## src/rtl/gauss_pkg.sv

```systemverilog
// Shared types for the Gaussian filter pixel stream: frame defaults, the
// buffered beat layout and the stream source FSM states.
package gauss_pkg;

    localparam int GAUSS_PIX_W = 8;
    localparam int GAUSS_ROWS  = 168;
    localparam int GAUSS_COLS  = 220;

    typedef struct packed {
        logic [GAUSS_PIX_W-1:0] data;
        logic                   sof;
        logic                   eol;
        logic                   eof;
    } beat_t;

    typedef enum logic [1:0] {
        ST_IDLE,
        ST_ISSUE,
        ST_DRAIN,
        ST_DONE
    } stream_state_e;

endpackage

```

## src/rtl/gauss_beat_fifo2.sv

```systemverilog
// Two-entry FIFO of stream beats; the producer guarantees it never pushes
// when full and the consumer never pops when empty.
module gauss_beat_fifo2
    import gauss_pkg::*;
#(
    parameter type T = beat_t
) (
    input  logic       clk,
    input  logic       rst,
    input  logic       push_i,
    input  T           din_i,
    input  logic       pop_i,
    output T           dout_o,
    output logic       full_o,
    output logic       empty_o,
    output logic [1:0] count_o
);

    T           mem_q [2];
    logic       wr_ptr_q;
    logic       rd_ptr_q;
    logic [1:0] count_q;

    always_ff @(posedge clk) begin
        if (rst) begin
            wr_ptr_q <= 1'b0;
            rd_ptr_q <= 1'b0;
            count_q  <= 2'd0;
        end else begin
            if (push_i) wr_ptr_q <= ~wr_ptr_q;
            if (pop_i)  rd_ptr_q <= ~rd_ptr_q;
            case ({push_i, pop_i})
                2'b10:   count_q <= count_q + 2'd1;
                2'b01:   count_q <= count_q - 2'd1;
                default: count_q <= count_q;
            endcase
        end
    end

    // Storage carries no reset; validity is tracked by count_q alone.
    always_ff @(posedge clk) begin
        if (push_i) mem_q[wr_ptr_q] <= din_i;
    end

    assign dout_o  = mem_q[rd_ptr_q];
    assign empty_o = (count_q == 2'd0);
    assign full_o  = (count_q == 2'd2);
    assign count_o = count_q;

endmodule

```

## src/rtl/gauss_pixel_stream_tx.sv

```systemverilog
// Raster pixel source: reads a frame from synchronous-read RAM and emits it as
// a valid/ready stream with sof/eol/eof flags.
module gauss_pixel_stream_tx
    import gauss_pkg::*;
#(
    parameter int ROWS   = GAUSS_ROWS,
    parameter int COLS   = GAUSS_COLS,
    parameter int PIX_W  = GAUSS_PIX_W,
    parameter int ADDR_W = 16
) (
    input  logic              clk,
    input  logic              rst,
    input  logic              start,
    output logic              busy,
    output logic              done,
    output logic              mem_rd_en,
    output logic [ADDR_W-1:0] mem_addr,
    input  logic [PIX_W-1:0]  mem_rd_data,
    output logic              m_valid,
    input  logic              m_ready,
    output logic [PIX_W-1:0]  m_data,
    output logic              m_sof,
    output logic              m_eol,
    output logic              m_eof
);

    localparam int ROW_W = (ROWS > 1) ? $clog2(ROWS) : 1;
    localparam int COL_W = (COLS > 1) ? $clog2(COLS) : 1;
    localparam logic [ROW_W-1:0] ROW_LAST = ROW_W'(ROWS - 1);
    localparam logic [COL_W-1:0] COL_LAST = COL_W'(COLS - 1);

    typedef struct packed {
        logic [PIX_W-1:0] data;
        logic             sof;
        logic             eol;
        logic             eof;
    } pix_beat_t;

    stream_state_e     state_q, state_d;
    logic [ROW_W-1:0]  row_q, row_d;
    logic [COL_W-1:0]  col_q, col_d;
    logic [ADDR_W-1:0] addr_q, addr_d;

    logic              infl_p1_q;
    logic              sof_p1_q, eol_p1_q, eof_p1_q;

    pix_beat_t         push_beat, head_beat;
    logic              fifo_full, fifo_empty;
    logic [1:0]        fifo_count;
    logic [1:0]        occ;
    logic              pop;
    logic              rd_sof, rd_eol, rd_eof;

    assign rd_sof = (row_q == '0) && (col_q == '0);
    assign rd_eol = (col_q == COL_LAST);
    assign rd_eof = (row_q == ROW_LAST) && rd_eol;
    assign pop    = m_valid & m_ready;
    // Credits cover both buffered beats and the read still in the RAM pipe.
    assign occ    = fifo_full ? 2'd2 : fifo_count + {1'b0, infl_p1_q};

    always_comb begin
        state_d   = state_q;
        row_d     = row_q;
        col_d     = col_q;
        addr_d    = addr_q;
        mem_rd_en = 1'b0;
        case (state_q)
            ST_IDLE: begin
                if (start) begin
                    state_d = ST_ISSUE;
                    row_d   = '0;
                    col_d   = '0;
                    addr_d  = '0;
                end
            end
            ST_ISSUE: begin
                mem_rd_en = (occ - {1'b0, pop}) < 2'd2;
                if (mem_rd_en) begin
                    if (rd_eof) begin
                        state_d = ST_DRAIN;
                    end else begin
                        addr_d = addr_q + 1'b1;
                        if (rd_eol) begin
                            col_d = '0;
                            row_d = row_q + 1'b1;
                        end else begin
                            col_d = col_q + 1'b1;
                        end
                    end
                end
            end
            ST_DRAIN: begin
                if (pop && head_beat.eof) state_d = ST_DONE;
            end
            ST_DONE:  state_d = ST_IDLE;
            default:  state_d = ST_IDLE;
        endcase
    end

    always_ff @(posedge clk) begin
        if (rst) begin
            state_q   <= ST_IDLE;
            row_q     <= '0;
            col_q     <= '0;
            addr_q    <= '0;
            infl_p1_q <= 1'b0;
        end else begin
            state_q   <= state_d;
            row_q     <= row_d;
            col_q     <= col_d;
            addr_q    <= addr_d;
            infl_p1_q <= mem_rd_en;
        end
    end

    // Stage p1: flags ride alongside the read until RAM data returns.
    always_ff @(posedge clk) begin
        if (mem_rd_en) begin
            sof_p1_q <= rd_sof;
            eol_p1_q <= rd_eol;
            eof_p1_q <= rd_eof;
        end
    end

    assign push_beat = '{data: mem_rd_data, sof: sof_p1_q, eol: eol_p1_q, eof: eof_p1_q};

    gauss_beat_fifo2 #(
        .T (pix_beat_t)
    ) u_fifo (
        .clk     (clk),
        .rst     (rst),
        .push_i  (infl_p1_q),
        .din_i   (push_beat),
        .pop_i   (pop),
        .dout_o  (head_beat),
        .full_o  (fifo_full),
        .empty_o (fifo_empty),
        .count_o (fifo_count)
    );

    assign mem_addr = addr_q;
    assign busy     = (state_q != ST_IDLE);
    assign done     = (state_q == ST_DONE);
    assign m_valid  = ~fifo_empty;
    assign m_data   = m_valid ? head_beat.data : '0;
    assign m_sof    = m_valid & head_beat.sof;
    assign m_eol    = m_valid & head_beat.eol;
    assign m_eof    = m_valid & head_beat.eof;

endmodule

```

## config.mk

```make
export PLATFORM = ihp-sg13g2
export DESIGN_NAME = gauss_pixel_stream_tx
export DESIGN_NICKNAME = d
export VERILOG_FILES = /design/src/rtl/gauss_pkg.sv /design/src/rtl/gauss_beat_fifo2.sv /design/src/rtl/gauss_pixel_stream_tx.sv
export SDC_FILE = /design/constraint.sdc
export NUM_CORES = 1
export LEC_CHECK = 0
export ABC_CLOCK_PERIOD_IN_PS = 2300
export BUFFER_PORTS_ARGS = -buffer_cell sg13g2_buf_4
export CORE_ASPECT_RATIO = 1.25
export CORE_UTILIZATION = 50
export CTS_CLUSTER_SIZE = 5
export DETAILED_ROUTE_END_ITERATION = 16
export GPL_TIMING_DRIVEN = 0
export PLACE_DENSITY = 0.75
export SLEW_MARGIN = 25
export SYNTH_ARGS = -nofsm -noshare
export SYNTH_HDL_FRONTEND = slang
export SYNTH_HIERARCHICAL = 1
export SYNTH_SLANG_ARGS = --single-unit
```

## constraint.sdc

```tcl
create_clock -name clk -period 2.3 [get_ports clk]
set_clock_uncertainty 0.2 [all_clocks]
set_input_delay 0.46 -clock clk [delete_from_list [all_inputs] [get_ports clk]]
set_output_delay 0.46 -clock clk [all_outputs]
set_load 0.02 [all_outputs]
```

==> results of run 1 <==
final cells by class:
| type | instances | area (sq um) |
|---|---|---|
| Fill cell | 623 | 4035 |
| Sequential cell | 65 | 3184 |
| Multi-Input combinational cell | 251 | 2852 |
| Timing Repair Buffer | 62 | 765.7 |
| Tie cell | 65 | 471.7 |
| Clock buffer | 17 | 391.9 |
| Buffer | 10 | 147.0 |
| Inverter | 15 | 88.91 |
| Clock inverter | 15 | 81.65 |
registers in the layout, summed over array words and instances, names as in the netlist, named ones only:
| signal | flops |
|---|---|
| u_fifo/mem_q | 22 |
| mem_addr | 16 |
| col_q | 8 |
| row_q | 8 |
| state_q | 2 |
| u_fifo/count_o | 2 |
| eof_p1_q | 1 |
| eol_p1_q | 1 |
| infl_p1_q | 1 |
| sof_p1_q | 1 |
| u_fifo/rd_ptr_q | 1 |
| u_fifo/wr_ptr_q | 1 |
placed cells by master, fill, tap and decap left out, types with 3 or more instances in the layout:
cell,instances
and3_1,5
buf_2,3
nor3_1,5
buf_8,20
nand2_1,17
o21ai_1,14
nor2b_1,18
mux2_1,37
nand3b_1,7
a22oi_1,4
nor2b_2,3
inv_1,28
nand4_1,10
nand2b_1,3
or3_2,3
nor2_1,30
tiehi,65
buf_4,45
nor4_1,6
a21oi_2,4
and2_1,12
xor2_1,9
dfrbpq_1,65
or3_1,3
a21oi_1,20
buf_1,21
nand2_2,3
xnor2_1,8
nand3_1,15
critical path, delay by kind of cell (launching register included):
| kind | cells | cell delay (ns) |
|---|---|---|
| buffers and inverters | 4 | 0.35 |
| flip-flops | 1 | 0.24 |
| AND/OR/NAND/NOR | 4 | 0.56 |
metal layers:
metal   vias to the layer above  GRT usage [%]  part of all wire (%)  wire, um
Metal1                     1492              -                     -         -
Metal2                     1211          19.81                    54      5975
Metal3                       80          10.40                    39      4309
Metal4                        0         0.3774                   6.8       754
Metal5                        -              0                     0         0
kinds of logic after synthesis:
group / share of synthesized area, %
muxes: 10.74
buffers and inverters: 3.775
other: 0.2323
DFF: 50.96
and+or+nand+nor: 23.66
xor gates and xnor gates: 3.949
AOI/OAI and AO/OA: 6.676
repair_timing:
item / in CTS / in global routing
gates resized for setup: 3 / 7
setup buffers: 1 / 5
endpoints found under the setup margin: 1 / 1
hold buffers: 0 / 0
pin swaps: 1 / 1
power by group through the flow:
stage,clock (W),sequential [W],combinational (W)
2_1_floorplan,0,0.00190,0.000625
3_3_place_gp,0,0.00192,0.000849
3_5_place_dp,0,0.00192,0.000906
4_1_cts,0.000900,0.00190,0.000928
5_1_grt,0.000951,0.00192,0.00103
6_report,0.000879,0.00190,0.000949
through the flow:
step,std cells,util (%),cell area [sq um]
2_1_floorplan,406,-,6706
3_3_place_gp,448,60.87,7316
3_5_place_dp,462,61.71,7417
4_1_cts,495,65.79,7907
5_1_grt,500,66.43,7983
6_report,500,66.43,7983
final timing paths:
| check | end | depth (start not counted) | slack, ns | startpoint |
|---|---|---|---|---|
| max | mem_rd_en | 8 | 0.16 | u_fifo/count_o[1] |
| min reg2reg | sof_p1_q | 2 | 0.11 | sof_p1_q |
| min | sof_p1_q | 2 | 0.11 | sof_p1_q |
| max reg2reg | mem_addr[5] | 10 | 0.48 | u_fifo/count_o[1] |
==> impl_metrics.yaml, run 1 <==
routing:
  vias: 2783
  vias_per_cell: 5.566
  drtIter0Drc: 148
  dr.pass1.iters: 4
  wl_per_cell_um: 22.08
  antenna_left: 0
  drc: 0
  wl_mm: 11.04
timing:
  worst_pin_slew_ns: 0.5542
  rsz0062_at_grt: "false"
  worst_slack_ns: 0.1556
  period_share_pct: 93.24
  finalMaxSlewViolations: 0
  fanout_violations: 1
  period_minus_slack_ns: 2.144
  holdWs_ns: 0.1109
  hold_viol: 0
  fin_tns_setup_ns: 0
  fmax_ghz: 0.4663
  max_slew_margin_pct: 77.90
  setup_violations: 0
cells_and_area:
  syn2layout_area_growth_pct: 27.76
  antennaDiodeCount: 0
  layout.nets: 499
  drive_above_1_share_pct: 18.40
pwr:
  power_frac_seq_pct: 51.0
  leakagePower_nw: 294.8
  peakVddDrop_mv: 7.710
  p_clk_share_pct: 23.6
  swShare_pct: 22.79
  internal_power_w: 0.002879
  p_sw_w: 0.0008495
  combPwrFrac_pct: 25.5
  total_power_w: 0.003729
  powerDensity_mw_per_mm2: 467.0
setup_path:
  worstSetupEndpointType: "output pin"
  cp-start-kind: "flip-flop"
  cp_slowest_cell: "dfrbpq_1"
  cp_max_fo: 8
  cp.required_ns: 1.64
  cp_data_arrival_time_ns: 1.48
  path_cells: "nor2b_2 -> buf_1 -> nor4_2 -> or4_1 -> buf_8 -> nand2_2 -> inv_2 -> buf_4"
  slowest_delay_ns: 0.24
  worstSetupPathType: "reg2out"
clocking:
  cts_root_buf: "buf_4"
  htree_levels: 4
  cts_tree: "done"
  insertion_delay_ns: 0.33
  cts_inserted_buffers: 17
  clk_path_buf_depth: 2
  clkTransAtPathRegs_ns: 0.03
  clock-sinks: 65
synth:
  seq_area_frac_synth_pct: 50.96
  syn_inst: 343
  synth.largest_area_cell: "dfrbpq_1"
  synth.avg_cell_area_sq_um: 18.22
  syn_area_sq_mm: 0.006249
  synth.area.top_cells: "dfrbpq_1 51%, mux2_1 11%, nor2_1 3.6%"
  yosysMostFrequentCell: "dfrbpq_1"
  ys_types: 39
  synth_top_area_share_pct: 50.96
  ys_ff_latch: 65
  synthTopCellsByCount: "65 x dfrbpq_1, 37 x mux2_1, 31 x nor2_1"
  synth_warnings: 4
  ys.flop_type: "dfrbpq_1"
floorplan:
  initial_core_util_pct: 51.99
  taps: 0
  io_pins: 43
  die_area_sq_mm: 0.02160
  rows: 32
  die_x_um: 135.0
  die_y_um: 160.0
  core_region_area_sq_mm: 0.01202
outcome:
  outcome: "complete, but fails checks"
  failed_checks: "max-fanout violations"
placed_design:
  gp_congestion: 0.4708
  hpwl_mm: 8.396
  pre_cts_slack_ns: 0.08055
  io_buffers: 42
global_route:
  grt_max_degree: 17
  antenna_found_initial: 0
  grtUsageTotal_pct: 7.411
  grt_pass1_wl_mm: 17.96
  grt_pass1_vias: 2897
  overflow: 0
hold_path:
  min_path_type: "reg2reg"
run:
  cap_violations: 0
(Power assumes the default switching activity.)
==> run 2: changes to the inputs <==
- CORE_UTILIZATION: 50 -> 45
- PLACE_DENSITY: 0.75 -> 0.68
==> run 2 against run 1 <==
  * The flow still finishes with violations (max-fanout violations)
  * Clock-buffer cell count is the same
  * Sequential power about the same
  * Final cell count is 0.60% lower
  * Routed wire length fell by 2.3%
  * Total power shrank 0.53%
  * Register-to-register slack about the same
  * Final area down 0.32%
  * Core utilization fell by 7.5 points
  * First-iteration DRC count up 11%
  * Critical path depth grew 1
  * Sequential cell count did not move
  * Critical endpoint unchanged
  * Largest power group unchanged
  * Highest routed layer unchanged
==> impl_metrics.yaml, run 2 (same netlist as run 1, synthesis figures left out) <==
timing:
  fin_tns_setup_ns: 0
  max_slew_margin_pct: 79.37
  fanout_violations: 1
  finalMaxSlewViolations: 0
  period_share_pct: 94.15
  period_minus_slack_ns: 2.165
  setup_violations: 0
  hold_viol: 0
  worst_pin_slew_ns: 0.5173
  fmax_ghz: 0.4618
pwr:
  powerDensity_mw_per_mm2: 466.1
  leakagePower_nw: 387.7
  p_sw_w: 0.0008400
  peakVddDrop_mv: 6.160
  internal_power_w: 0.002869
  power_frac_seq_pct: 51.2
  combPwrFrac_pct: 25.0
  swShare_pct: 22.65
  p_clk_share_pct: 23.8
global_route:
  grtUsageTotal_pct: 6.596
  overflow: 0
  grt_max_degree: 17
  antenna_found_initial: 0
  grt_pass1_vias: 2872
  grt_pass1_wl_mm: 17.52
clocking:
  insertion_delay_ns: 0.33
  cts_root_buf: "buf_4"
  clkTransAtPathRegs_ns: 0.03
  htree_levels: 4
  clk_path_buf_depth: 2
  hold_buffers: 0
  clock-sinks: 65
  cts_tree: "done"
  cts_inserted_buffers: 17
cells_and_area:
  stdcell_count: 497
  design_area_sq_mm: 0.007958
  syn2layout_area_growth_pct: 27.35
  largest_register_ffs: 22
  fillers: 745
  regMostFlops: "u_fifo/mem_q"
  antennaDiodeCount: 0
  layout_common_cells: "65 x dfrbpq_1, 65 x tiehi, 45 x buf_4, 37 x mux2_1, 30 x nor2_1"
  drive_above_1_share_pct: 18.11
  layout.nets: 496
hold_path:
  min_path_type: "reg2reg"
placed_design:
  dp_cells: 462
  hpwl_mm: 8.317
  io_buffers: 42
  dpl_cell_area_sq_mm: 0.007417
  gp_congestion: 0.4814
floorplan:
  die_x_um: 140.4
  die_area_sq_mm: 0.02341
  die_y_um: 166.8
  core_region_area_sq_mm: 0.01351
  rows: 34
  initial_core_util_pct: 46.25
  io_pins: 43
  taps: 0
routing:
  drtIter0Drc: 165
  drc: 0
  dr.pass1.iters: 6
  vias_per_cell: 5.559
  antenna_left: 0
  wl_per_cell_um: 21.70
  vias: 2763
  wl_mm: 10.79
setup_path:
  cp.required_ns: 1.64
  crit_top_cell: "buf_4"
  cp_data_arrival_time_ns: 1.51
  worstSetupPathType: "reg2out"
  path_cells: "buf_4 -> nor2_2 -> nor2b_2 -> nor4_2 -> or4_1 -> buf_8 -> nand2_2 -> inv_2 -> buf_4"
  cp_max_fo: 8
  cpLargestDelayFamily: "simple AND/OR/NAND/NOR gates"
  worstSetupEndpointType: "output pin"
  slowest_delay_ns: 0.18
  cp_slowest_cell: "dfrbpq_1"
  cp_num_buf_inv: 4
  cp-start-kind: "flip-flop"
outcome:
  outcome: "complete, but fails checks"
  failed_checks: "max-fanout violations"
run:
  cap_violations: 0
==> run 2: timing repair <==
action | in CTS | in global routing
resized for setup | 2 | 6
setup buffers | 1 | 3
pin swaps | 1 | 0
endpoints found under the setup margin | 1 | 1
==> run 2: final cells by class <==
cell class / instances / area (sq um) / share of cell area [%]
Buffer: 10 / 147.0 / 1.847
Clock buffer: 17 / 391.9 / 4.925
Clock inverter: 15 / 81.65 / 1.026
Inverter: 15 / 88.91 / 1.117
Multi-Input combinational cell: 251 / 2852 / 35.84
Sequential cell: 65 / 3184 / 40.01
Tie cell: 65 / 471.7 / 5.928
Timing Repair Buffer: 59 / 740.3 / 9.302
==> run 2: layer usage <==
layer / vias up / global-route usage, % / wire length, um
Metal1: 1482 / - / -
Metal2: 1228 / 16.94 / 6037
Metal3: 53 / 9.958 / 4460
Metal4: 0 / 0.2520 / 289
Metal5: - / 0 / 0
==> run 2: through the flow <==
step | util, % | worst slack [ns] | power, W | hold slack (ns)
floorplan | - | 0.4646 | 0.002525 | 0.07204
global placement | 54.15 | 0.1725 | 0.002769 | 0.08940
detailed placement | 54.90 | 0.09119 | 0.002823 | 0.1056
CTS | 58.51 | 0.006593 | 0.003726 | 0.1132
global route | 58.90 | -0.01902 | 0.003898 | 0.09505
finish | 58.90 | 0.1345 | 0.003709 | 0.1064
==> run 2: power groups by stage <==
stage          Sequential (W)  Clock (W)  Combinational (W)
2_1_floorplan         0.00190          0           0.000625
6_report              0.00190   0.000882           0.000929
3_5_place_dp          0.00192          0           0.000907
4_1_cts               0.00190   0.000903           0.000922
3_3_place_gp          0.00192          0           0.000850
5_1_grt               0.00192   0.000961            0.00102
==> run 2: path summary, 6_finish.rpt <==
path | start | endpoint | slack [ns] | depth (start not counted)
min | sof_p1_q | sof_p1_q | 0.11 | 2
max | u_fifo/count_o[0] | mem_rd_en | 0.13 | 9
max reg2reg | u_fifo/count_o[0] | mem_addr[3] | 0.48 | 11
min reg2reg | sof_p1_q | sof_p1_q | 0.11 | 2
==> run 2: worst register-to-register path, delay by kind of cell (launching register included) <==
kind / cells / stage delay, ns
flip-flops: 1 / 0.18
AND/OR/NAND/NOR: 6 / 0.76
XOR/XNOR: 1 / 0.13
buffers and inverters: 4 / 0.42
==> run 3: changes to the inputs <==
- CORE_UTILIZATION: 45 -> 30
- PLACE_DENSITY: 0.68 -> 0.5
- SYNTH_HIERARCHICAL: 1 -> default
==> run 3 against run 2 <==
  * The flow still finishes with violations (max-fanout violations)
  * Non-clock buffer count rose by 7
  * Area after synthesis fell by 0.84%
  * First-iteration DRC count fell by 4.8%
  * Final cell count rose by 4.0%
  * Hold slack got worse by 0.014 ns
  * Clock-buffer cell count did not move
  * Setup slack improved by 0.077 ns
  * Total power fell by 7.3%
  * Largest cell class unchanged
  * Largest power group unchanged
==> impl_metrics.yaml, run 3 <==
synth:
  muxShareOfSynthArea_pct: 8.199
  ys_types: 32
  syn_inst: 362
  synth.largest_area_cell: "dfrbpq_1"
  yosys.area_share.simple_pct: 23.46
  seq_area_frac_synth_pct: 51.39
  synthTopCellsByCount: "65 x dfrbpq_1, 34 x a21oi_1, 33 x nor2_1"
  yosysMostFrequentCell: "dfrbpq_1"
  synth_top_area_share_pct: 51.39
  yosys.area_share.xor_xnor_pct: 3.280
  synth.area.top_cells: "dfrbpq_1 51%, mux2_1 8.2%, a21oi_1 5.0%"
  ys.flop_type: "dfrbpq_1"
  ys_ff_latch: 65
  synth.avg_cell_area_sq_um: 17.12
  synth_warnings: 1
  synth_comb_area_leader: "simple AND/OR/NAND/NOR gates"
  syn_area_sq_mm: 0.006196
  synth_compound_area_share_pct: 9.751
routing:
  wl_mm: 12.51
  vias: 2843
  vias_per_cell: 5.499
  wl_per_cell_um: 24.21
  antenna_left: 0
  dr.pass1.iters: 4
  drc: 0
  drtIter0Drc: 157
timing:
  fmax_ghz: 0.4789
  holdWs_ns: 0.09232
  finalMaxSlewViolations: 0
  setup_violations: 0
  fin_tns_setup_ns: 0
  rsz0062_at_grt: "false"
  period_minus_slack_ns: 2.088
  worst_slack_ns: 0.2117
  hold_viol: 0
  max_slew_margin_pct: 84.52
  fanout_violations: 1
  worst_pin_slew_ns: 0.3881
  period_share_pct: 90.80
floorplan:
  die_area_sq_mm: 0.03200
  rows: 42
  io_pins: 43
  die_y_um: 195.7
  core_region_area_sq_mm: 0.02035
  taps: 0
  die_x_um: 163.5
  initial_core_util_pct: 30.45
hold_path:
  holdCritStartpoint: "u_fifo.mem_q[1][0]"
  min_path_type: "reg2reg"
  hold-path-cell-count: 2
  holdPathEnd: "u_fifo.mem_q[1][0]"
pwr:
  peakVddDrop_mv: 2.233
  powerDensity_mw_per_mm2: 417.6
  leakagePower_nw: 808.1
global_route:
  grt_pass1_wl_mm: 19.56
  overflow: 0
  grt_max_degree: 17
  antenna_found_initial: 0
  grtUsageTotal_pct: 5.501
  grt_pass1_vias: 2939
setup_path:
  cp.required_ns: 1.64
  cp-start-kind: "flip-flop"
  cp_data_arrival_time_ns: 1.43
  cp_max_fo: 8
  reg2reg_from: "col_q[0]"
  r2r_setup_slack_ns: 0.35
  regToRegEndpoint: "col_q[6]"
  worstSetupEndpointType: "output pin"
  worstSetupPathType: "reg2out"
  ff2ff_path_depth: 9
placed_design:
  pre_cts_slack_ns: 0.2766
  io_buffers: 42
  gp_congestion: 0.4788
  hpwl_mm: 9.580
clocking:
  htree_levels: 4
  insertion_delay_ns: 0.29
  clock-sinks: 65
  cts_root_buf: "buf_8"
  cts.repair.resized: 0
  hold_buffers: 0
  clk_path_buf_depth: 2
  clkTransAtPathRegs_ns: 0.03
  cts_tree: "done"
  cts_inserted_buffers: 17
  post-cts-setup-buffers: 0
cells_and_area:
  syn2layout_area_growth_pct: 32.80
  layout.nets: 516
  largest_register_ffs: 22
  layout_common_cells: "65 x dfrbpq_1, 65 x tiehi, 46 x buf_4, 34 x a21oi_1, 32 x nor2_1"
  antennaDiodeCount: 0
  regMostFlops: "u_fifo.mem_q"
  drive_above_1_share_pct: 13.35
run:
  cap_violations: 0
outcome:
  outcome: "complete, but fails checks"
  failed_checks: "max-fanout violations"
==> run 3: changes by cell type in the layout (fill, tap and decap cells not counted), moves of 11 or more <==
| cell | delta |
|---|---|
| o21ai_1 | +13 |
| buf_8 | -18 |
| buf_16 | +16 |
| nand2b_1 | +15 |
| a21oi_1 | +14 |
| nor2b_1 | -11 |
==> run 3: critical path: stages (launching register included) <==
cell and delay (ns):
dfrbpq_1 0.18, buf_4 0.08, buf_1 0.13, nor2_1 0.18
buf_1 0.17, buf_1 0.21, a21oi_1 0.09, buf_4 0.11
==> run 3: worst max-delay path by stage <==
| stage | to | from | depth (start not counted) | slack, ns |
|---|---|---|---|---|
| 6_report | m_data[2] | u_fifo.count_o[1] | 7 | 0.21 |
| 5_1_grt | m_data[2] | u_fifo.count_o[1] | 7 | 0.05 |
| 4_1_cts | mem_rd_en | infl_p1_q | 6 | 0.06 |
| 3_5_place_dp | mem_rd_en | m_ready | 5 | 0.28 |
| 3_3_place_gp | mem_rd_en | m_ready | 5 | 0.29 |
| 2_1_floorplan | mem_addr[14] | m_ready | 7 | 0.64 |
==> run 3: layout make-up <==
class	instances	area, sq um
tie	65	471.7
clock buffer	17	749.3
sequential	65	3184
multi-input combinational	267	2772
buffer	17	170.6
timing repair buffer	59	733.0
fill	1270	12120
clock inverter	15	81.65
inverter	12	65.32
==> run 3: power by group <==
| part | switching [W] | total (W) | internal (W) |
|---|---|---|---|
| logic | 0.000110 | 0.000222 | 0.000112 |
| registers | 0.0000399 | 0.00171 | 0.00167 |
| clock network | 0.000444 | 0.00150 | 0.00106 |
| total | 0.000594 | 0.00344 | 0.00284 |
==> run 3: logic make-up after synthesis <==
group | after synthesis
AND/OR/NAND/NOR | 160
AO/OA/AOI/OAI | 65
flip-flops | 65
buffers and inverters | 29
multiplexers | 28
XOR/XNOR | 14
other | 1
==> run 3: metrics by stage <==
step | cell area (sq um) | instances | util [%] | power [W]
floorplan | 6661 | 426 | - | 0.001863
global placement | 7270 | 468 | 35.73 | 0.001932
detailed placement | 7394 | 485 | 36.34 | 0.001947
CTS | 8225 | 517 | 40.42 | 0.003471
global route | 8228 | 517 | 40.44 | 0.003551
finish | 8228 | 517 | 40.44 | 0.003437
==> run 3: routing by layer <==
layer   up-vias  GRT usage [%]  wire, um
Metal5        -              0         0
Metal1     1542              -         -
Metal4        0        0.05552       232
Metal3       44          8.193      5048
Metal2     1257          14.34      7233
